Note: the PDK is modified. The flow below ran on IHP SG13G2 with a modified .lib file, in which the cells' delays, pin capacitances and power were randomly rescaled. The results are therefore not those of the original IHP SG13G2. The other PDK files (.lef, .gds, wire RC) are unchanged.

`src/rtl/domain_cfg_sync_if.sv`:
```
// domain_cfg_sync_if: config inputs and published outputs of domain_cfg_sync.
// Glitch-counter signals exist only when DOMAIN_CFG_SYNC_GLITCH_CNT_EN is defined.
interface domain_cfg_sync_if #(
   parameter int NUM_CH = 2,
   parameter int WIDTH  = 8
);
   logic [NUM_CH*WIDTH-1:0] cfg_i;
   logic [NUM_CH*WIDTH-1:0] cfg_o;
   logic [NUM_CH-1:0]       cfg_valid_o;
   logic [NUM_CH-1:0]       cfg_chg_o;
   logic                    domain_rst_n_o;
   logic                    busy_o;
`ifdef DOMAIN_CFG_SYNC_GLITCH_CNT_EN
   logic [NUM_CH*8-1:0]     glitch_cnt_o;
   logic                    glitch_clr_i;
   modport master (output cfg_i, glitch_clr_i,
                   input  cfg_o, cfg_valid_o, cfg_chg_o, domain_rst_n_o, busy_o, glitch_cnt_o);
   modport slave  (input  cfg_i, glitch_clr_i,
                   output cfg_o, cfg_valid_o, cfg_chg_o, domain_rst_n_o, busy_o, glitch_cnt_o);
`else
   modport master (output cfg_i,
                   input  cfg_o, cfg_valid_o, cfg_chg_o, domain_rst_n_o, busy_o);
   modport slave  (input  cfg_i,
                   output cfg_o, cfg_valid_o, cfg_chg_o, domain_rst_n_o, busy_o);
`endif
endinterface

```
`src/rtl/domain_cfg_sync.sv`:
```
// domain_cfg_sync: synchronises and stability-filters NUM_CH config words, then sequences a domain reset.
// Define DOMAIN_CFG_SYNC_GLITCH_CNT_EN to add per-channel rejected-glitch counters.
module domain_cfg_sync #(
   parameter int NUM_CH           = 2,
   parameter int WIDTH            = 8,
   parameter int SYNC_STAGES      = 2,
   parameter int STABLE_CYCLES    = 4,
   parameter int RST_HOLD_CYCLES  = 8,
   parameter int RESYNC_ON_CHANGE = 0
) (
   input logic              clk_i,
   input logic              reset_n_i,
   domain_cfg_sync_if.slave bus
);
   localparam int NW = NUM_CH*WIDTH;
   localparam int CW = $clog2(STABLE_CYCLES+1);
   localparam int HW = RST_HOLD_CYCLES > 1 ? $clog2(RST_HOLD_CYCLES) : 1;
   localparam logic [CW-1:0] CNT_MAX   = CW'(STABLE_CYCLES);
   localparam logic [HW-1:0] HOLD_LAST = HW'(RST_HOLD_CYCLES-1);
   localparam logic [1:0] S_HOLD = 2'd0, S_WAIT = 2'd1, S_RUN = 2'd2;

   logic [SYNC_STAGES-1:0][NW-1:0] sync_q;
   logic [NW-1:0]     cfg_w;
   logic [NUM_CH-1:0] valid_w, chg_w;
   logic [1:0]        state, state_nx;
   logic [HW-1:0]     hcnt;
   logic              rst_q, busy_q, resync;

   always_ff @(posedge clk_i or negedge reset_n_i)
      if (!reset_n_i) sync_q <= '0;
      else sync_q <= {sync_q[SYNC_STAGES-2:0], bus.cfg_i};

`ifdef DOMAIN_CFG_SYNC_GLITCH_CNT_EN
   logic [NUM_CH*8-1:0] glitch_w;
   assign bus.glitch_cnt_o = glitch_w;
`endif

   for (genvar k = 0; k < NUM_CH; k++) begin : g_ch
      logic [WIDTH-1:0] sync_w, cand, pub;
      logic [CW-1:0]    cnt;
      logic             vld, chg, reload, publish;
      assign sync_w  = sync_q[SYNC_STAGES-1][k*WIDTH +: WIDTH];
      assign reload  = sync_w != cand;
      // First publish happens even when the stable value equals the reset value of cfg_o
      assign publish = cnt == CNT_MAX && (pub != cand || !vld);
      always_ff @(posedge clk_i or negedge reset_n_i)
         if (!reset_n_i) begin
            cand <= '0;
            cnt  <= '0;
            pub  <= '0;
            vld  <= 1'b0;
            chg  <= 1'b0;
         end else begin
            if (reload) begin
               cand <= sync_w;
               cnt  <= '0;
            end else if (cnt < CNT_MAX) cnt <= cnt + CW'(1);
            if (publish) begin
               pub <= cand;
               vld <= 1'b1;
            end
            chg <= publish;
         end
      assign cfg_w[k*WIDTH +: WIDTH] = pub;
      assign valid_w[k] = vld;
      assign chg_w[k]   = chg;
`ifdef DOMAIN_CFG_SYNC_GLITCH_CNT_EN
      logic [7:0] gcnt;
      always_ff @(posedge clk_i or negedge reset_n_i)
         if (!reset_n_i) gcnt <= '0;
         else if (bus.glitch_clr_i) gcnt <= '0;
         else if (reload && cnt != '0 && cnt < CNT_MAX && gcnt != 8'hFF) gcnt <= gcnt + 8'd1;
      assign glitch_w[k*8 +: 8] = gcnt;
`endif
   end

   assign resync = RESYNC_ON_CHANGE != 0 && |chg_w;

   always_comb
      state_nx = state == S_HOLD ? (hcnt == HOLD_LAST ? S_WAIT : S_HOLD) :
                 state == S_WAIT ? (&valid_w ? S_RUN : S_WAIT) :
                 (resync ? S_HOLD : S_RUN);

   always_ff @(posedge clk_i or negedge reset_n_i)
      if (!reset_n_i) begin
         state  <= S_HOLD;
         hcnt   <= '0;
         rst_q  <= 1'b0;
         busy_q <= 1'b1;
      end else begin
         state  <= state_nx;
         hcnt   <= (state == S_HOLD && state_nx == S_HOLD) ? hcnt + HW'(1) : '0;
         rst_q  <= state_nx == S_RUN;
         busy_q <= state_nx != S_RUN;
      end

   assign bus.cfg_o          = cfg_w;
   assign bus.cfg_valid_o    = valid_w;
   assign bus.cfg_chg_o      = chg_w;
   assign bus.domain_rst_n_o = rst_q;
   assign bus.busy_o         = busy_q;
endmodule

```
`src/flat_wrapper.sv`:
```
// flat-port wrapper written by rule: the top's interface ports become plain ports
module domain_cfg_sync_flat 
#(
   parameter int NUM_CH           = 2,
   parameter int WIDTH            = 8,
   parameter int SYNC_STAGES      = 2,
   parameter int STABLE_CYCLES    = 4,
   parameter int RST_HOLD_CYCLES  = 8,
   parameter int RESYNC_ON_CHANGE = 0
)
  (clk_i, reset_n_i, bus_cfg_i, bus_cfg_o, bus_cfg_valid_o, bus_cfg_chg_o, bus_domain_rst_n_o, bus_busy_o);
  domain_cfg_sync_if #(.NUM_CH(NUM_CH), .WIDTH(WIDTH)) bus_i ();
  input logic clk_i;
  input logic reset_n_i;
  input wire logic [$bits(bus_i.cfg_i)-1:0] bus_cfg_i;
  output wire logic [$bits(bus_i.cfg_o)-1:0] bus_cfg_o;
  output wire logic [$bits(bus_i.cfg_valid_o)-1:0] bus_cfg_valid_o;
  output wire logic [$bits(bus_i.cfg_chg_o)-1:0] bus_cfg_chg_o;
  output wire logic [$bits(bus_i.domain_rst_n_o)-1:0] bus_domain_rst_n_o;
  output wire logic [$bits(bus_i.busy_o)-1:0] bus_busy_o;
  assign bus_i.cfg_i = bus_cfg_i;
  assign bus_cfg_o = bus_i.cfg_o;
  assign bus_cfg_valid_o = bus_i.cfg_valid_o;
  assign bus_cfg_chg_o = bus_i.cfg_chg_o;
  assign bus_domain_rst_n_o = bus_i.domain_rst_n_o;
  assign bus_busy_o = bus_i.busy_o;
  domain_cfg_sync #(.NUM_CH(NUM_CH), .WIDTH(WIDTH), .SYNC_STAGES(SYNC_STAGES), .STABLE_CYCLES(STABLE_CYCLES), .RST_HOLD_CYCLES(RST_HOLD_CYCLES), .RESYNC_ON_CHANGE(RESYNC_ON_CHANGE)) u_core (.clk_i(clk_i), .reset_n_i(reset_n_i), .bus(bus_i));
endmodule
```
`config.mk`:
```
export PLATFORM = ihp-sg13g2
export DESIGN_NAME = domain_cfg_sync_flat
export DESIGN_NICKNAME = d
export VERILOG_FILES = /design/src/rtl/domain_cfg_sync_if.sv /design/src/rtl/domain_cfg_sync.sv /design/src/flat_wrapper.sv
export SDC_FILE = /design/constraint.sdc
export NUM_CORES = 1
export LEC_CHECK = 0
export ABC_AREA = 1
export BUFFER_PORTS_ARGS = -buffer_cell sg13g2_buf_2
export CAP_MARGIN = 15
export CORE_MARGIN = 20
export CORE_UTILIZATION = 31
export CTS_CLUSTER_SIZE = 7
export DETAILED_ROUTE_END_ITERATION = 8
export GPL_ROUTABILITY_DRIVEN = 0
export LIB_FILES = /design/modified/sg13g2_stdcell_typ_1p20V_25C.lib
export PLACE_DENSITY = 0.46
export SYNTH_ARGS = -nofsm -noshare
export SYNTH_HDL_FRONTEND = slang
export SYNTH_SLANG_ARGS = --single-unit
```
`constraint.sdc`:
```
create_clock -name clk_i -period 1.35 [get_ports clk_i]
set_input_delay 0.135 -clock clk_i [delete_from_list [all_inputs] [get_ports clk_i]]
set_output_delay 0.135 -clock clk_i [all_outputs]
set_load 0.005 [all_outputs]
```
`ihp-sg13g2_excerpts/config.mk`:
```
# From ihp-sg13g2/config.mk (excerpt)
# A value set with ?= is a default, which the design's own settings replace.
export DONT_USE_CELLS += \
sg13g2_lgcp_1 \
sg13g2_sighold \
sg13g2_slgcp_1 \
sg13g2_dfrbp_2
export CORE_MARGIN ?= 17.5
export PLACE_DENSITY ?= 0.65
export MIN_ROUTING_LAYER    ?= Metal2
export MAX_ROUTING_LAYER    ?= Metal5
```
`ihp-sg13g2_excerpts/tech.lef`:
```
# From ihp-sg13g2/lef/sg13g2_tech.lef (excerpt)
LAYER Metal1
  TYPE ROUTING ;
  DIRECTION HORIZONTAL ;
  PITCH 0.42 ;
  WIDTH 0.16 ;
END Metal1
LAYER Metal2
  TYPE ROUTING ;
  DIRECTION VERTICAL ;
  PITCH 0.48 ;
  WIDTH 0.20 ;
END Metal2
LAYER Metal3
  TYPE ROUTING ;
  DIRECTION HORIZONTAL ;
  PITCH 0.42 ;
  WIDTH 0.20 ;
END Metal3
LAYER Metal4
  TYPE ROUTING ;
  DIRECTION VERTICAL ;
  PITCH 0.48 ;
  WIDTH 0.20 ;
END Metal4
LAYER Metal5
  TYPE ROUTING ;
  DIRECTION HORIZONTAL ;
  PITCH 0.42 ;
  WIDTH 0.20 ;
END Metal5
# From ihp-sg13g2/lef/sg13g2_stdcell.lef (excerpt)
SITE CoreSite
  CLASS CORE ;
  SIZE 0.48 BY 3.78 ;
END CoreSite
```
`ihp-sg13g2_excerpts/setRC.tcl`:
```
# From ihp-sg13g2/setRC.tcl (excerpt)
# kohm/um and pF/um, for estimates until the routed wires are extracted.
set_layer_rc -layer Metal2 -resistance 2.53519E-03 -capacitance 1.69121E-04
set_layer_rc -layer Metal3 -resistance 1.54329E-03 -capacitance 1.82832E-04
set_layer_rc -layer Metal4 -resistance 6.31424E-04 -capacitance 1.66454E-04
set_layer_rc -layer Metal5 -resistance 6.84051E-04 -capacitance 8.57431E-05
set_wire_rc -signal -resistance 2.07259E-03 -capacitance 1.73072E-04
set_wire_rc -clock -resistance 2.48603E-03 -capacitance 1.44812E-04
```
`ihp-sg13g2_excerpts/modified/cells.lib`:
```
/* Modified .lib (not the original IHP SG13G2 values) */
/* Excerpt of the modified library that the flow read. Cells: for some kinds of gate, the type with
   the most instances after synthesis of the first run. It also covers part of the worst setup path
   after layout of the first run. Some of that path's arcs have their delay table, with only the
   index points near the path's slews and loads. Of an arc's conditions, only those that set its
   delay on the path are kept. Further tables are examples, with their first few index points only.
   Other cells, attributes and tables are omitted. */
/* /design/modified/sg13g2_stdcell_typ_1p20V_25C.lib (modified) */
library (sg13g2_stdcell_typ_1p20V_25C) {
  delay_model : table_lookup;
  capacitive_load_unit (1,pf);
  leakage_power_unit : "1pW";
  time_unit : "1ns";
  voltage_unit : "1V";
  nom_voltage : 1.2;
  power_lut_template (POWER_7x7ds1) {
    variable_1 : input_transition_time;
    variable_2 : total_output_net_capacitance;
  }
  lu_table_template (TIMING_DELAY_7x7ds1) {
    variable_1 : input_net_transition;
    variable_2 : total_output_net_capacitance;
  }
  power_lut_template (passive_POWER_7x1ds1) {
    variable_1 : input_transition_time;
  }
  cell (sg13g2_a21oi_1) {
    area : 9.072;
    cell_leakage_power : 88.1473;
    pin (Y) {
      direction : "output";
      function : "!((A1*A2)+B1)";
      timing () {
        related_pin : "A1";
        timing_sense : negative_unate;
        timing_type : combinational;
        cell_rise (TIMING_DELAY_7x7ds1) {
          index_1 ("0.0186, 0.0966");
          index_2 ("0.001, 0.0234");
          values ( \
            "0.0403428, 0.153685", \
            "0.0624771, 0.181599" \
          );
        }
      }
    }
    pin (A1) {
      direction : "input";
      capacitance : 0.00298378;
    }
    pin (A2) {
      direction : "input";
      capacitance : 0.003019;
    }
    pin (B1) {
      direction : "input";
      capacitance : 0.00284951;
    }
  }
  cell (sg13g2_and2_1) {
    area : 9.072;
    cell_leakage_power : 67.4289;
    pin (X) {
      direction : "output";
      function : "(A*B)";
      timing () {
        related_pin : "A";
        timing_sense : positive_unate;
        timing_type : combinational;
        cell_rise (TIMING_DELAY_7x7ds1) {
          index_1 ("0.0186, 0.0966, 0.174");
          index_2 ("0.001, 0.0234");
          values ( \
            "0.0841978, 0.171554", \
            "0.125079, 0.213671", \
            "0.151906, 0.241548" \
          );
        }
      }
    }
    pin (A) {
      direction : "input";
      capacitance : 0.00205947;
    }
    pin (B) {
      direction : "input";
      capacitance : 0.00205426;
    }
  }
  cell (sg13g2_buf_1) {
    area : 7.2576;
    cell_leakage_power : 41.9205;
    pin (X) {
      direction : "output";
      function : "A";
      timing () {
        related_pin : "A";
        timing_sense : positive_unate;
        timing_type : combinational;
        cell_rise (TIMING_DELAY_7x7ds1) {
          index_1 ("0.0186, 0.0966");
          index_2 ("0.001, 0.0234, 0.039");
          values ( \
            "0.0477129, 0.110702, 0.152535", \
            "0.0796553, 0.143259, 0.18516" \
          );
        }
      }
    }
    pin (A) {
      direction : "input";
      capacitance : 0.00242183;
    }
  }
  cell (sg13g2_dfrbpq_1) {
    area : 48.9888;
    cell_leakage_power : 250.153;
    pin (Q) {
      direction : "output";
      function : "IQ";
      timing () {
        related_pin : "CLK";
        timing_sense : non_unate;
        timing_type : rising_edge;
        cell_rise (TIMING_DELAY_7x7ds1) {
          index_1 ("0.0186, 0.0966, 0.174");
          index_2 ("0.001, 0.0234, 0.039");
          values ( \
            "0.186011, 0.263652, 0.315198", \
            "0.230721, 0.309045, 0.360729", \
            "0.261267, 0.339448, 0.391118" \
          );
        }
      }
    }
    pin (CLK) {
      direction : "input";
      capacitance : 0.00274198;
      internal_power () {
        rise_power (passive_POWER_7x1ds1) {
          index_1 ("0.0186, 0.0966");
          values ( \
            "0.0157969, 0.0152445" \
          );
        }
      }
    }
    pin (D) {
      direction : "input";
      capacitance : 0.00140542;
    }
    pin (RESET_B) {
      direction : "input";
      capacitance : 0.00503579;
    }
    ff (IQ,IQN) {
      clear : "RESET_B'";
      clocked_on : "CLK";
      next_state : "D";
    }
  }
  cell (sg13g2_inv_1) {
    area : 5.4432;
    cell_leakage_power : 28.3514;
    pin (Y) {
      direction : "output";
      function : "!(A)";
      timing () {
        related_pin : "A";
        timing_sense : negative_unate;
        timing_type : combinational;
        cell_rise (TIMING_DELAY_7x7ds1) {
          index_1 ("0.0186, 0.0966");
          index_2 ("0.001, 0.0234, 0.039");
          values ( \
            "0.0205647, 0.0848969, 0.128137", \
            "0.0398334, 0.127379, 0.172342" \
          );
        }
      }
      internal_power () {
        related_pin : "A";
        rise_power (POWER_7x7ds1) {
          index_1 ("0.0186, 0.0966");
          index_2 ("0.001, 0.0234");
          values ( \
            "0.00201943, 0.00259686", \
            "0.00201883, 0.00227543" \
          );
        }
      }
    }
    pin (A) {
      direction : "input";
      capacitance : 0.00220794;
    }
  }
  cell (sg13g2_mux2_1) {
    area : 18.144;
    cell_leakage_power : 155.194;
    pin (X) {
      direction : "output";
      function : "(!S*A0)+(S*A1)";
      timing () {
        related_pin : "A0";
        timing_sense : positive_unate;
        timing_type : combinational;
        cell_rise (TIMING_DELAY_7x7ds1) {
          index_1 ("0.0186, 0.0966");
          index_2 ("0.001, 0.0234, 0.039");
          values ( \
            "0.0956479, 0.181146, 0.234887", \
            "0.138643, 0.224544, 0.278402" \
          );
        }
      }
    }
    pin (A0) {
      direction : "input";
      capacitance : 0.00225225;
    }
    pin (A1) {
      direction : "input";
      capacitance : 0.00233653;
    }
    pin (S) {
      direction : "input";
      capacitance : 0.00409075;
    }
  }
  cell (sg13g2_nand2_2) {
    area : 10.8864;
    cell_leakage_power : 102.781;
    pin (Y) {
      direction : "output";
      function : "!(A*B)";
    }
    pin (A) {
      direction : "input";
      capacitance : 0.00475288;
    }
    pin (B) {
      direction : "input";
      capacitance : 0.00485616;
    }
  }
  cell (sg13g2_nand4_1) {
    area : 10.8864;
    pin (Y) {
      direction : "output";
      function : "!(A*B*C*D)";
      timing () {
        related_pin : "C";
        timing_sense : negative_unate;
        timing_type : combinational;
        cell_fall (TIMING_DELAY_7x7ds1) {
          index_1 ("0.0186, 0.0966, 0.174");
          index_2 ("0.001, 0.0234");
          values ( \
            "0.107698, 0.349675", \
            "0.142582, 0.390459", \
            "0.166958, 0.425911" \
          );
        }
      }
    }
    pin (A) {
      direction : "input";
      capacitance : 0.00244038;
    }
    pin (B) {
      direction : "input";
      capacitance : 0.00255879;
    }
    pin (C) {
      direction : "input";
      capacitance : 0.00257471;
    }
    pin (D) {
      direction : "input";
      capacitance : 0.00254944;
    }
  }
  cell (sg13g2_nor2_1) {
    area : 7.2576;
    cell_leakage_power : 34.8279;
    pin (Y) {
      direction : "output";
      function : "!(A+B)";
      internal_power () {
        related_pin : "B";
        rise_power (POWER_7x7ds1) {
          index_1 ("0.0186, 0.0966");
          index_2 ("0.001, 0.0234");
          values ( \
            "0.00199674, 0.00237021", \
            "0.00192217, 0.00214379" \
          );
        }
      }
    }
    pin (A) {
      direction : "input";
      capacitance : 0.00240214;
    }
    pin (B) {
      direction : "input";
      capacitance : 0.00230606;
    }
  }
  cell (sg13g2_nor3_1) {
    area : 9.072;
    pin (Y) {
      direction : "output";
      function : "!(A+B+C)";
      timing () {
        related_pin : "C";
        timing_sense : negative_unate;
        timing_type : combinational;
        cell_rise (TIMING_DELAY_7x7ds1) {
          index_1 ("0.174, 0.3294");
          index_2 ("0.001, 0.0234");
          values ( \
            "0.0906138, 0.296708", \
            "0.112264, 0.352933" \
          );
        }
      }
    }
    pin (A) {
      direction : "input";
      capacitance : 0.00237867;
    }
    pin (B) {
      direction : "input";
      capacitance : 0.00238759;
    }
    pin (C) {
      direction : "input";
      capacitance : 0.00229002;
    }
  }
  cell (sg13g2_o21ai_1) {
    area : 9.072;
    cell_leakage_power : 100.046;
    pin (Y) {
      direction : "output";
      function : "!((A1+A2)*B1)";
      timing () {
        related_pin : "A1";
        timing_sense : negative_unate;
        timing_type : combinational;
        cell_rise (TIMING_DELAY_7x7ds1) {
          index_1 ("0.0186, 0.0966, 0.174");
          index_2 ("0.001, 0.0234, 0.039");
          values ( \
            "0.103604, 0.346622, 0.513025", \
            "0.14779, 0.39685, 0.563692", \
            "0.17652, 0.439836, 0.607288" \
          );
        }
      }
    }
    pin (A1) {
      direction : "input";
      capacitance : 0.00256238;
    }
    pin (A2) {
      direction : "input";
      capacitance : 0.00253886;
    }
    pin (B1) {
      direction : "input";
      capacitance : 0.00243932;
    }
  }
  cell (sg13g2_xnor2_1) {
    area : 14.5152;
    cell_leakage_power : 74.0115;
    pin (Y) {
      direction : "output";
      function : "!(A^B)";
      timing () {
        related_pin : "B";
        timing_sense : positive_unate;
        timing_type : combinational;
        when : "A";
        cell_rise (TIMING_DELAY_7x7ds1) {
          index_1 ("0.0966, 0.174");
          index_2 ("0.001, 0.0234");
          values ( \
            "0.152503, 0.256366", \
            "0.184952, 0.290174" \
          );
        }
      }
    }
    pin (A) {
      direction : "input";
      capacitance : 0.00466609;
    }
    pin (B) {
      direction : "input";
      capacitance : 0.0042233;
    }
  }
}
```
The following results are with the modified .lib, not the original.
# ---- Yosys cells after proc, flatten, opt, wreduce, memory -nomap -nowiden
# Cells that the tools add are included.
dict set report op_classes {
  muxes 9
  eq_ne 10
  addsub 3
  reduce_logical 12
  n_lt_le_gt_ge 2
}
# operator count
set ops {}
lappend ops {{8-bit inequality test} 4}
lappend ops {{3-bit two-way mux} 5}
lappend ops {{3-bit by 1-bit adder with 3-bit output (second input constant)} 3}
lappend ops {{3-bit == test (second input constant)} 3}
lappend ops {{3-bit less-than comparator (second input constant)} 2}
lappend ops {{2-bit two-way mux} 3}
lappend ops {{2-bit logical NOT} 2}
lappend ops {{2-bit nonzero test} 2}
lappend ops {{1-bit logical AND} 3}
lappend ops {{2-bit by 1-bit == test with 1-bit output (second input constant)} 1}
lappend ops {{2-bit == test (second input constant)} 1}
lappend ops {{1-bit logical NOT} 2}
lappend ops {{1-bit logical OR} 2}
lappend ops {{2-bit inequality test (second input constant)} 1}
lappend ops {{2-bit AND reduction} 1}
lappend ops {{1-bit two-way mux} 1}
dict set report totals {
  word_cells 52
  ff_bits 81
  input_bits 18
  out_inout_bits 22
}

# ---- Depth between registers and ports, before layout
# Gate-level depths: netlist of the first run.
dict set report depth {
  ltp_word 7
  mapped_depth 9
  depth_no_buf 9
}

# ---- Worst setup path after synthesis of the first run
# Ideal clock, no wire load.
dict set report synth_path {
  path_type {register to register}
  startpoint {reg u_core.g_ch[1].cand[3]}
  endpoint {reg u_core.g_ch[1].pub[0]}
  synth_period_minus_slack_ps 843
  arrival_ps 701
  setup_ps 142
  path_slack_ps 507
  required_ps 1208
  path_stages_with_launch 9
  path_buffers 0
  cell_sequence {dfrbpq_1 > inv_2 > nor2_2 > nor2_1 > nor2_2 > nand2_2 > nor3_2 > nor3_1 > nor2_1}
}
dict set report synth_via {
  elab_chain_len 3
}
# item line
set synth_lines {}
lappend synth_lines {{from (decl)} domain_cfg_sync.sv:39} ;# logic [WIDTH-1:0] sync_w, cand, pub;
lappend synth_lines {{from (signal assigned)} domain_cfg_sync.sv:55} ;# cand <= sync_w;
lappend synth_lines {{8-bit inequality test} domain_cfg_sync.sv:45} ;# assign publish = cnt == CNT_MAX && (pub != cand || !vld);
lappend synth_lines {{1-bit logical OR} domain_cfg_sync.sv:45}
lappend synth_lines {{1-bit logical AND} domain_cfg_sync.sv:45}
lappend synth_lines {{to (signal assigned)} domain_cfg_sync.sv:59} ;# pub <= cand;
lappend synth_lines {{to (decl)} domain_cfg_sync.sv:39}
# No other way between the ends.
# A chain may end at the register's enable or synchronous reset.

# ---- Final worst setup path of the first run
dict set report layout_path {
  startpoint {reg u_core.g_ch[1].cand[5]}
  endpoint {reg u_core.g_ch[1].cnt[0]}
}
dict set report layout_via {
  elab_chain_len 2
  elab_cells_between_ends 3
  classes_between {1 x eq/ne; 1 x mux; 1 x reduce/logical}
}
# item line
set layout_lines {}
lappend layout_lines {{8-bit inequality test *} domain_cfg_sync.sv:43} ;# assign reload = sync_w != cand;
lappend layout_lines {{3-bit two-way mux / 2-bit nonzero test (equally long branches)} -}
lappend layout_lines {{to (signal assigned)} domain_cfg_sync.sv:57} ;# end else if (cnt < CNT_MAX) cnt <= cnt + CW'(1);
lappend layout_lines {{to (decl)} domain_cfg_sync.sv:40} ;# logic [CW-1:0] cnt;
# Every way passes the cells marked *; elsewhere a longest branch is shown, timed or not.

# ---- The excerpt's cells in the synthesized netlist of the first run
# cell_type count area_um2
set synth_cells_by_type {}
lappend synth_cells_by_type {dfrbpq_1 80 3919.1}
lappend synth_cells_by_type {nor2_1 71 515.3}
lappend synth_cells_by_type {inv_1 40 217.7}
lappend synth_cells_by_type {nor3_1 23 208.7}
lappend synth_cells_by_type {buf_1 20 145.2}
lappend synth_cells_by_type {xnor2_1 13 188.7}
lappend synth_cells_by_type {nand2_2 5 54.4}
lappend synth_cells_by_type {a21oi_1 3 27.2}
lappend synth_cells_by_type {nand4_1 2 21.8}
lappend synth_cells_by_type {o21ai_1 2 18.1}
lappend synth_cells_by_type {mux2_1 1 18.1}
lappend synth_cells_by_type {and2_1 1 9.1}
lappend synth_cells_by_type {{types not in the excerpt (10)} 45 486.2}
lappend synth_cells_by_type {{all cells} 306 5829.6}

# ---- Worst setup path after layout of the first run, arc by arc
# Extracted parasitics: loads include the wires, and delays are computed at the effective capacitance, not at the whole load.
dict set report layout_path_start {
  path_type {register to register}
  launch_clk_at_ns 0.3190
}
# cell_type pins edges input_wire_delay_ns input_transition_ns load_pF cell_delay_ns out_arrival_ns
set layout_path_arcs {}
lappend layout_path_arcs {dfrbpq_1 {CLK to Q} {rise to rise} 0.0000 0.0306 0.0253 0.2768 0.5958}
lappend layout_path_arcs {xnor2_1 {B to Y} {rise to rise} 0.0001 0.1292 0.0032 0.1763 0.7723}
lappend layout_path_arcs {nand4_1 {C to Y} {rise to fall} 0.0000 0.1135 0.0162 0.3175 1.0898}
lappend layout_path_arcs {nor3_1 {C to Y} {fall to rise} 0.0005 0.2849 0.0021 0.1176 1.2079}
dict set report layout_path_end {
  arrival_ns 1.2079
  required_ns 1.5048
  path_slack_ns 0.2970
}

The following results are with the modified .lib, not the original.
==> results.py, run 1 <==
metrics = {
    "route": {
        "vias": 1938,
        "firstDrtPassIters": 4,
        "wl_um": 8070,
        "drc": 0,
        "viasPerCell": 5.17,
        "drt-initial-drc-count": 58,
        "ant_nets": 0,
        "wire_per_inst_um": 21.5,
    },
    "setup_path": {
        "path_class": "reg2reg",
        "crit_arrival_ps": 1210,
        "slowest_delay_ps": 320,
        "critical_path.cell_chain": "xnor2_1, nand4_1, nor3_1",
        "worstPathRequired_ps": 1500,
        "endpoint_kind": "flop",
        "path_max_fanout": 4,
        "slowest_stage": "nand4_1",
        "cp-start-kind": "flop",
    },
    "global_routing": {
        "overflow": 0,
        "first_global_vias": 2206,
        "track_usage_pct": 3.93,
        "antenna_found_initial": 0,
        "grt_pass1_wl_um": 13600,
        "grt_max_degree": 17,
    },
    "timing": {
        "fmax_mhz": 950,
        "finClkSkew_ps": 3.61,
        "rsz0062_at_grt": "false",
        "worstMarginPinSlew_ps": 285,
        "relSlewSlack_pct": 88.6,
        "finalSetupViolations": 0,
        "final-hold-violation-count": 0,
        "timing.final.crit_share_pct": 78.0,
        "drv_fanout": 1,
        "period_needed_ps": 1050,
        "drv_slew": 0,
        "finalSetupTns_ps": 0,
    },
    "cts": {
        "cts-resized-gates": 0,
        "h-tree-depth": 4,
        "cts_tree": "built",
        "cts-root-buf": "buf_4",
        "clkSinkCount": 80,
        "clock_latency_ps": 320,
        "ctsLongestPathBuffers": 2,
        "path_clk_slew_ps": 30,
        "hold_buffers": 16,
        "cts_buffers": 17,
        "post-cts-setup-buffers": 0,
    },
    "cells_and_area": {
        "seq_area_sq_um": 3920,
        "area_growth_syn_to_layout_pct": 17.0,
        "nFillCells": 1131,
        "diodes": 0,
        "fin_nets": 395,
        "multi_input_area_sq_um": 1500,
        "final_area_sq_um": 6820,
        "final_layout_size_suffix_gt1_share_pct": 23.2,
        "final_common_cell": "dfrbpq_1",
        "final_cell_mix": "dfrbpq_1, nor2_1, buf_2, inv_1, nor3_1",
    },
    "synth": {
        "ys_ff_latch": 80,
        "ys_seq_area_share_pct": 67.2,
        "syn-cell-area_sq_um": 5830,
        "avgSynthCellArea_sq_um": 19.1,
        "netlist_instances": 306,
        "postSynthNetCount": 324,
        "synth_cell_type_count": 22,
        "ys_warn_count": 1,
    },
    "power": {
        "power_switching_share_pct": 10.8,
        "power.switching_uw": 676,
        "power_density_nw_per_um2": 921,
        "pwr-share-comb_pct": 2.1,
        "seq_power_share_pct": 73.7,
        "vdd_drop_max_uv": 5120,
        "clockPowerShare_pct": 24.2,
        "leakagePower_nw": 373,
        "internal_power_mw": 5.61,
    },
    "placed_design": {
        "dp_hpwl_um": 6130,
        "place_area_sq_um": 6170,
        "place.port_buffers": 39,
    },
    "floorplanning": {
        "pin_count": 40,
        "row_count": 35,
        "coreArea_sq_um": 18100,
        "die_y_um": 177,
        "die_w_um": 177,
        "tap_cells": 0,
        "initial_core_util_pct": 32.2,
        "die_area_sq_um": 31400,
    },
    "run": {
        "maxCapViolations": 0,
    },
    "worst_hold_path": {
        "min_path_type": "in2async",
    },
    "outcome": {
        "violations": "fanout limit",
        "status": "complete, but fails checks",
    },
}
## cell usage after synthesis
cell      instances  share of area, %
dfrbpq_1         80                67
nor2_1           71               8.8
inv_1            40               3.7
nor3_1           23               3.6
buf_1            20               2.5
xnor2_1          13               3.2
nor2b_1           9               1.4
nor2_2            7               1.3
inv_2             6              0.75
nand2_1           5              0.62
nand2_2           5              0.93
nor3_2            5               1.4
xor2_1            5               1.2
a21oi_1           3              0.47
a21oi_2           2              0.50
a22oi_1           2              0.37
nand3_1           2              0.31
nand4_1           2              0.37
nor2b_2           2              0.44
o21ai_1           2              0.31
and2_1            1              0.16
mux2_1            1              0.31
## power by group through the flow
stage | registers [mW] | logic [mW] | clock network, mW
floorplan | 4.67 | 0.0539 | 0
global placement | 4.67 | 0.108 | 0
detailed placement | 4.67 | 0.108 | 0
CTS | 4.63 | 0.138 | 1.57
global route | 4.63 | 0.151 | 1.68
finish | 4.63 | 0.134 | 1.52
## cell type report
class	count	area share, %
clock buffer	17	5.74
multi-input combinational	160	22.0
timing repair buffer	72	10.9
inverter	46	3.83
sequential	80	57.4
## through the flow
| stage | cells | utilization, % | setup WS (ps) | hold slack [ps] | total power [mW] |
|---|---|---|---|---|---|
| detailed placement | 342 | 34.1 | 283 | 220 | 4.78 |
| floorplan | 306 | - | 507 | 173 | 4.72 |
| finish | 375 | 37.7 | 297 | 34.1 | 6.28 |
| global placement | 342 | 34.1 | 285 | 220 | 4.78 |
| CTS | 375 | 37.7 | 256 | 23.8 | 6.34 |
| global route | 375 | 37.7 | 127 | 10.3 | 6.46 |
## layer usage
layer	GRT usage [%]	vias to the layer above	routed length, um
Metal1	-	1126	-
Metal2	9.30	808	4250
Metal3	6.71	4	3790
Metal5	0	-	0
Metal4	0	0	28
## flip-flops by register name (all words and copies together) (netlist names)
| signal | cells |
|---|---|
| u_core.bus.busy_o | 1 |
| u_core.bus.domain_rst_n_o | 1 |
| u_core.g_ch.cand | 16 |
| u_core.g_ch.chg | 2 |
| u_core.g_ch.cnt | 6 |
| u_core.g_ch.pub | 16 |
| u_core.g_ch.sync_w | 16 |
| u_core.g_ch.vld | 2 |
| u_core.hcnt | 3 |
| u_core.state | 1 |
| u_core.sync_q | 16 |
## worst max-delay path: cells and delay by family, from the launching register on
kind / cells / cell delay [ps]
DFF: 1 / 280
xor gates and xnor gates: 1 / 180
and+or+nand+nor: 2 / 440
## cells by family after synthesis
logic type	share of synthesized area, %
buffers and inverters	6.97
and+or+nand+nor	19.4
AOI/OAI and AO/OA	1.65
muxes	0.311
xor gates and xnor gates	4.48
DFF	67.2
## worst paths after layout
path                       depth (start not counted)  slack [ps]                               start                                 end
max                                                3         300  u_core.g_ch[1].cand[5]$_DFFE_PN0P_   u_core.g_ch[1].cnt[0]$_DFFE_PN0P_
min in group clk_i                                 0         230          u_core.sync_q[6]$_DFF_PN0_  u_core.g_ch[0].sync_w[6]$_DFF_PN0_
max reg2reg                                        3         300  u_core.g_ch[1].cand[5]$_DFFE_PN0P_   u_core.g_ch[1].cnt[0]$_DFFE_PN0P_
min                                                1          30                           reset_n_i         u_core.sync_q[15]$_DFF_PN0_
min reg2reg                                        0         230          u_core.sync_q[6]$_DFF_PN0_  u_core.g_ch[0].sync_w[6]$_DFF_PN0_
max in group asynchronous                          3         870                           reset_n_i  u_core.g_ch[0].cand[5]$_DFFE_PN0P_
(Power assumes the default switching activity.)
==> run 2: changes to the inputs <==
==> constraint.sdc (replaced) <==
create_clock -name clk_i -period 1 [get_ports clk_i]
set_input_delay 0.1 -clock clk_i [delete_from_list [all_inputs] [get_ports clk_i]]
set_output_delay 0.1 -clock clk_i [all_outputs]
set_load 0.005 [all_outputs]
The following results are with the modified .lib, not the original.
==> results.py, run 2 (same netlist as run 1, synthesis figures left out) <==
metrics = {
    "outcome": {
        "status": "complete, but fails checks",
        "violations": "fanout limit",
    },
    "floorplanning": {
        "die_w_um": 177,
        "die_y_um": 177,
        "tap_cells": 0,
        "die_area_sq_um": 31400,
        "coreArea_sq_um": 18100,
        "row_count": 35,
        "pin_count": 40,
        "initial_core_util_pct": 32.2,
    },
    "power": {
        "clockPowerShare_pct": 23.9,
        "leakagePower_nw": 359,
        "power.switching_uw": 910,
        "power_density_nw_per_um2": 1160,
        "power_switching_share_pct": 10.7,
        "pwr-share-comb_pct": 2.4,
        "internal_power_mw": 7.61,
        "seq_power_share_pct": 73.7,
        "vdd_drop_max_uv": 9520,
    },
    "run": {
        "maxCapViolations": 0,
    },
    "setup_path": {
        "crit_arrival_ps": 1150,
        "crit_start": "u_core.g_ch[0].pub[6]$_DFFE_PN0P_",
        "worstPathRequired_ps": 1180,
        "slowest_delay_ps": 230,
        "ff2ff_path_depth": 8,
        "path_max_fanout": 4,
        "r2r_slack_ps": 30,
        "rr_startpoint": "u_core.g_ch[0].pub[6]$_DFFE_PN0P_",
        "rr_endpoint": "u_core.g_ch[0].pub[2]$_DFFE_PN0P_",
        "cp-start-kind": "flop",
        "endpoint_kind": "flop",
        "slowest_stage": "dfrbpq_2",
        "critical_path.cell_chain": "nor2b_2, nor2_2, nand2_2, buf_1, nor3_2, buf_2, nor3_1, nor2_1",
        "endpoint": "u_core.g_ch[0].pub[2]$_DFFE_PN0P_",
        "path_class": "reg2reg",
    },
    "route": {
        "viasPerCell": 5.15,
        "firstDrtPassIters": 4,
        "vias": 2065,
        "drc": 0,
        "wl_um": 8760,
        "drt-initial-drc-count": 79,
        "ant_nets": 0,
        "wire_per_inst_um": 21.8,
    },
    "timing": {
        "timing.final.crit_share_pct": 96.9,
        "drv_fanout": 1,
        "relSlewSlack_pct": 91.4,
        "rsz0062_at_grt": "true",
        "whs_ps": 59.7,
        "finalSetupTns_ps": 0,
        "period_needed_ps": 969,
        "final-hold-violation-count": 0,
        "drv_slew": 0,
        "finClkSkew_ps": 8.60,
        "finalSetupViolations": 0,
        "worstMarginPinSlew_ps": 216,
        "fmax_mhz": 1030,
    },
    "global_routing": {
        "first_global_vias": 2265,
        "grt_max_degree": 17,
        "antenna_found_initial": 0,
        "overflow": 0,
        "track_usage_pct": 3.98,
        "grt_pass1_wl_um": 13800,
    },
    "cts": {
        "cts_tree": "built",
        "clock_latency_ps": 330,
        "cts-root-buf": "buf_4",
        "cts_buffers": 17,
        "clkSinkCount": 80,
        "ctsLongestPathBuffers": 2,
        "path_clk_slew_ps": 30,
        "h-tree-depth": 4,
    },
    "cells_and_area": {
        "final_cell_mix": "dfrbpq_1, nor2_1, buf_2, inv_1, nor2_2",
        "fin_nets": 421,
        "area_growth_syn_to_layout_pct": 26.0,
        "final_layout_size_suffix_gt1_share_pct": 41.1,
        "diodes": 0,
        "final_common_cell": "dfrbpq_1",
    },
    "placed_design": {
        "dp_hpwl_um": 6400,
        "place.port_buffers": 39,
    },
    "worst_hold_path": {
        "min_path_type": "in2async",
    },
}
==> run 2: changes by cell type in the layout (fill, tap and decap cells not counted), sizes merged <==
cell | previous run | this run
buf | 73 | 99
==> run 2: what timing repair did <==
item                                    4_1_cts  5_1_grt
gates resized for setup                       6       68
hold buffers                                 16        0
gates cloned                                  0        0
endpoints found under the setup margin       13       24
pin swaps                                     0       26
hold endpoints to repair                     16        0
setup buffers                                 0        6
==> run 2: how the worst min path moves through the flow <==
stage	from	endpoint	slack, ps	depth (start not counted)
floorplan	bus_cfg_i[0]	u_core.sync_q[0]$_DFF_PN0_	140	0
global placement	bus_cfg_i[11]	u_core.sync_q[11]$_DFF_PN0_	200	1
detailed placement	bus_cfg_i[5]	u_core.sync_q[5]$_DFF_PN0_	200	1
CTS	reset_n_i	u_core.g_ch[1].pub[1]$_DFFE_PN0P_	70	1
global route	reset_n_i	u_core.g_ch[1].pub[1]$_DFFE_PN0P_	60	1
finish	reset_n_i	u_core.g_ch[1].pub[1]$_DFFE_PN0P_	60	1
==> run 2: power groups by stage <==
stage	Clock (mW)	Combinational, mW	Sequential, mW
2_1_floorplan	0	0.0728	6.30
3_3_place_gp	0	0.164	6.31
3_5_place_dp	0	0.163	6.31
4_1_cts	2.11	0.205	6.26
5_1_grt	2.22	0.228	6.29
6_report	2.04	0.206	6.28
==> run 2: critical path: cells and delay by family, from the launching register on <==
family                 cells  cell delay (ps)
DFF                        1              230
and+or+nand+nor            6              400
buffers and inverters      2              200
==> run 2: layout make-up <==
class | instances | area (sq um)
flip-flops and latches | 80 | 3970
fillers | 1123 | 10800
clock buffers | 17 | 392
inverters | 46 | 270
multi-input cells | 160 | 1660
repair buffers | 98 | 1060
==> run 2: through the flow <==
stage               setup slack (ps)  area (sq um)  power [mW]  utilization, %  cells
floorplan                        157          5830        6.37               -    306
global placement               -70.3          6370        6.47            35.2    362
detailed placement             -24.6          6370        6.47            35.2    362
CTS                             6.81          7040        8.58            38.9    395
global route                   -61.6          7340        8.74            40.6    401
finish                          31.0          7340        8.52            40.6    401
==> run 2: per-layer routing <==
layer   global-route usage, %  part of all wire [%]  wire length [um]  up-vias
Metal1                      -                     -                 -     1181
Metal2                   9.37                    53              4680      863
Metal3                   6.82                    45              3960       21
Metal4                      0                   1.4               125        0
Metal5                      0                     0                 0        -
==> run 3: changes to the inputs <==
--- a/config.mk
+++ b/config.mk
@@ -5,7 +5,6 @@
 export SDC_FILE = /design/constraint.sdc
 export NUM_CORES = 1
 export LEC_CHECK = 0
-export ABC_AREA = 1
 export BUFFER_PORTS_ARGS = -buffer_cell sg13g2_buf_2
 export CAP_MARGIN = 15
 export CORE_MARGIN = 20
The following results are with the modified .lib, not the original.
==> results.py, run 3 <==
metrics = {
    "cts": {
        "cts-root-buf": "buf_4",
        "cts_buffers": 17,
        "ctsLongestPathBuffers": 2,
        "path_clk_slew_ps": 30,
        "cts_tree": "built",
        "h-tree-depth": 4,
        "clkSinkCount": 80,
        "clock_latency_ps": 330,
    },
    "route": {
        "vias": 1962,
        "ant_nets": 0,
        "firstDrtPassIters": 4,
        "drt-initial-drc-count": 103,
        "drc": 0,
        "viasPerCell": 5.48,
        "wire_per_inst_um": 23.2,
        "wl_um": 8300,
    },
    "floorplanning": {
        "tap_cells": 0,
        "die_area_sq_um": 30100,
        "coreArea_sq_um": 17100,
        "die_y_um": 174,
        "pin_count": 40,
        "row_count": 34,
        "die_w_um": 174,
        "initial_core_util_pct": 32.4,
    },
    "timing": {
        "drv_fanout": 1,
        "finalSetupViolations": 8,
        "relSlewSlack_pct": 92.0,
        "finClkSkew_ps": 2.90,
        "final-hold-violation-count": 0,
        "setup_ws_ps": -136,
        "drv_slew": 0,
        "worstMarginPinSlew_ps": 199,
        "whs_ps": 40.4,
        "timing.final.crit_share_pct": 114,
        "period_needed_ps": 1140,
        "fmax_mhz": 880,
        "rsz0062_at_grt": "true",
    },
    "outcome": {
        "violations": "fanout limit, setup timing",
        "status": "complete, but fails checks",
    },
    "setup_path": {
        "cp-start-kind": "flop",
        "worstPathRequired_ps": 1180,
        "crit_start": "u_core.g_ch[1].pub[2]$_DFFE_PN0P_",
        "crit_arrival_ps": 1310,
        "path_max_fanout": 2,
        "rr_startpoint": "u_core.g_ch[1].pub[2]$_DFFE_PN0P_",
        "endpoint_kind": "flop",
        "path_class": "reg2reg",
    },
    "synth": {
        "avgSynthCellArea_sq_um": 24.3,
        "synth_flop_cell": "dfrbpq_1",
        "yosysMostFrequentCell": "dfrbpq_1",
        "yosysTopAreaCell": "dfrbpq_1",
        "ys_warn_count": 1,
        "synth_area_leaders": "dfrbpq_1, xor2_1, xnor2_1",
        "netlist_instances": 228,
        "synth_cell_type_count": 22,
        "postSynthNetCount": 246,
        "ys_seq_area_share_pct": 70.9,
        "yosysTopAreaCellShare_pct": 70.9,
        "synth_common_cells": "dfrbpq_1, buf_1, xor2_1",
        "syn-cell-area_sq_um": 5530,
        "ys_ff_latch": 80,
    },
    "placed_design": {
        "place_inst": 304,
        "place.port_buffers": 39,
        "dp_slack_ps": -155,
        "dp_hpwl_um": 6160,
    },
    "power": {
        "vdd_drop_max_uv": 11400,
        "leakagePower_nw": 337,
        "power_density_nw_per_um2": 1220,
        "p_total_mw": 8.64,
    },
    "global_routing": {
        "grt_max_degree": 17,
        "grt_pass1_wl_um": 13400,
        "first_global_vias": 2129,
        "overflow": 0,
        "track_usage_pct": 4.02,
        "antenna_found_initial": 0,
    },
    "run": {
        "maxCapViolations": 0,
    },
    "cells_and_area": {
        "final_common_cell": "dfrbpq_1",
        "final_layout_size_suffix_gt1_share_pct": 26.5,
        "area_growth_syn_to_layout_pct": 28.2,
        "nFillCells": 1026,
        "fin_nets": 363,
        "diodes": 0,
        "final_cell_mix": "dfrbpq_1, buf_1, buf_2, xor2_1, inv_1",
        "seq_area_sq_um": 3940,
        "multi_input_area_sq_um": 1510,
        "finalNonFillerCells": 358,
    },
    "worst_hold_path": {
        "min_path_type": "in2async",
    },
}
run 3: cell count changes after synthesis, sizes merged, moves of 4 or more:
cell,before,now
nor4,0,4
nor2,78,8
nor2b,11,3
inv,46,5
nand2b,0,4
xor2,5,22
nand4,2,7
nor3,28,12
nand3,2,6
mux2,1,11
run 3: logic make-up after synthesis:
| kind of cell | count (synthesis) | synth area share [%] |
|---|---|---|
| AO/OA/AOI/OAI | 13 | 2.29 |
| XOR/XNOR | 36 | 9.45 |
| buffers and inverters | 27 | 3.38 |
| flip-flops | 80 | 70.9 |
| multiplexers | 11 | 3.61 |
| AND/OR/NAND/NOR | 61 | 10.4 |
run 3: worst paths after layout:
path / endpoint / slack (ps) / cells after the start
max in group asynchronous: u_core.hcnt[0]$_DFF_PN0_ / 620 / 3
worst min-delay path: u_core.g_ch[0].cand[1]$_DFFE_PN0P_ / 40 / 1
min in group clk_i: u_core.sync_q[5]$_DFF_PN0_ / 220 / 2
worst max-delay path: u_core.g_ch[1].pub[4]$_DFFE_PN0P_ / -140 / 5
worst min register to register: u_core.g_ch[0].sync_w[4]$_DFF_PN0_ / 230 / 0
worst max register to register: u_core.g_ch[1].pub[4]$_DFFE_PN0P_ / -140 / 5
run 3: timing repair:
item / in CTS / in global routing
pin swaps: 14 / 13
hold buffers: 16 / 0
setup endpoints to repair: 11 / 18
resized for setup: 7 / 11
endpoints found under the hold margin: 16 / 0
setup buffers: 5 / 2
run 3: report_power, final:
| group | switching [mW] | internal (mW) |
|---|---|---|
| Sequential | 0.0260 | 6.23 |
| Combinational | 0.0939 | 0.120 |
| Clock | 0.861 | 1.31 |
| Total | 0.981 | 7.66 |
run 3: area by class of cell:
| type | instances | share of cell area (%) |
|---|---|---|
| sequential | 80 | 55.6 |
| timing repair buffer | 120 | 16.0 |
| clock buffer | 17 | 5.53 |
| inverter | 5 | 0.384 |
| clock inverter | 15 | 1.15 |
| multi-input combinational | 121 | 21.3 |
run 3: metal layers:
layer	track usage, %	routed length [um]	vias up
Metal1	-	-	1076
Metal2	10.1	4390	853
Metal3	6.38	3790	33
Metal4	0.0298	118	0
Metal5	0	0	-
run 3: metrics by stage:
step                utilization [%]  instance area, sq um  setup TNS, ps
detailed placement             36.4                  6220           -750
global placement               36.4                  6220           -897
floorplan                         -                  5550           -299
finish                         41.5                  7090           -660
global route                   41.5                  7090          -1550
CTS                            41.2                  7040           -728
run 3: worst max-delay path, cell delays in order (launching register included):
cell and delay [ps]:
dfrbpq_1 220, xnor2_1 160, buf_1 100, and4_1 240, nand4_1 180, nand3_1 90
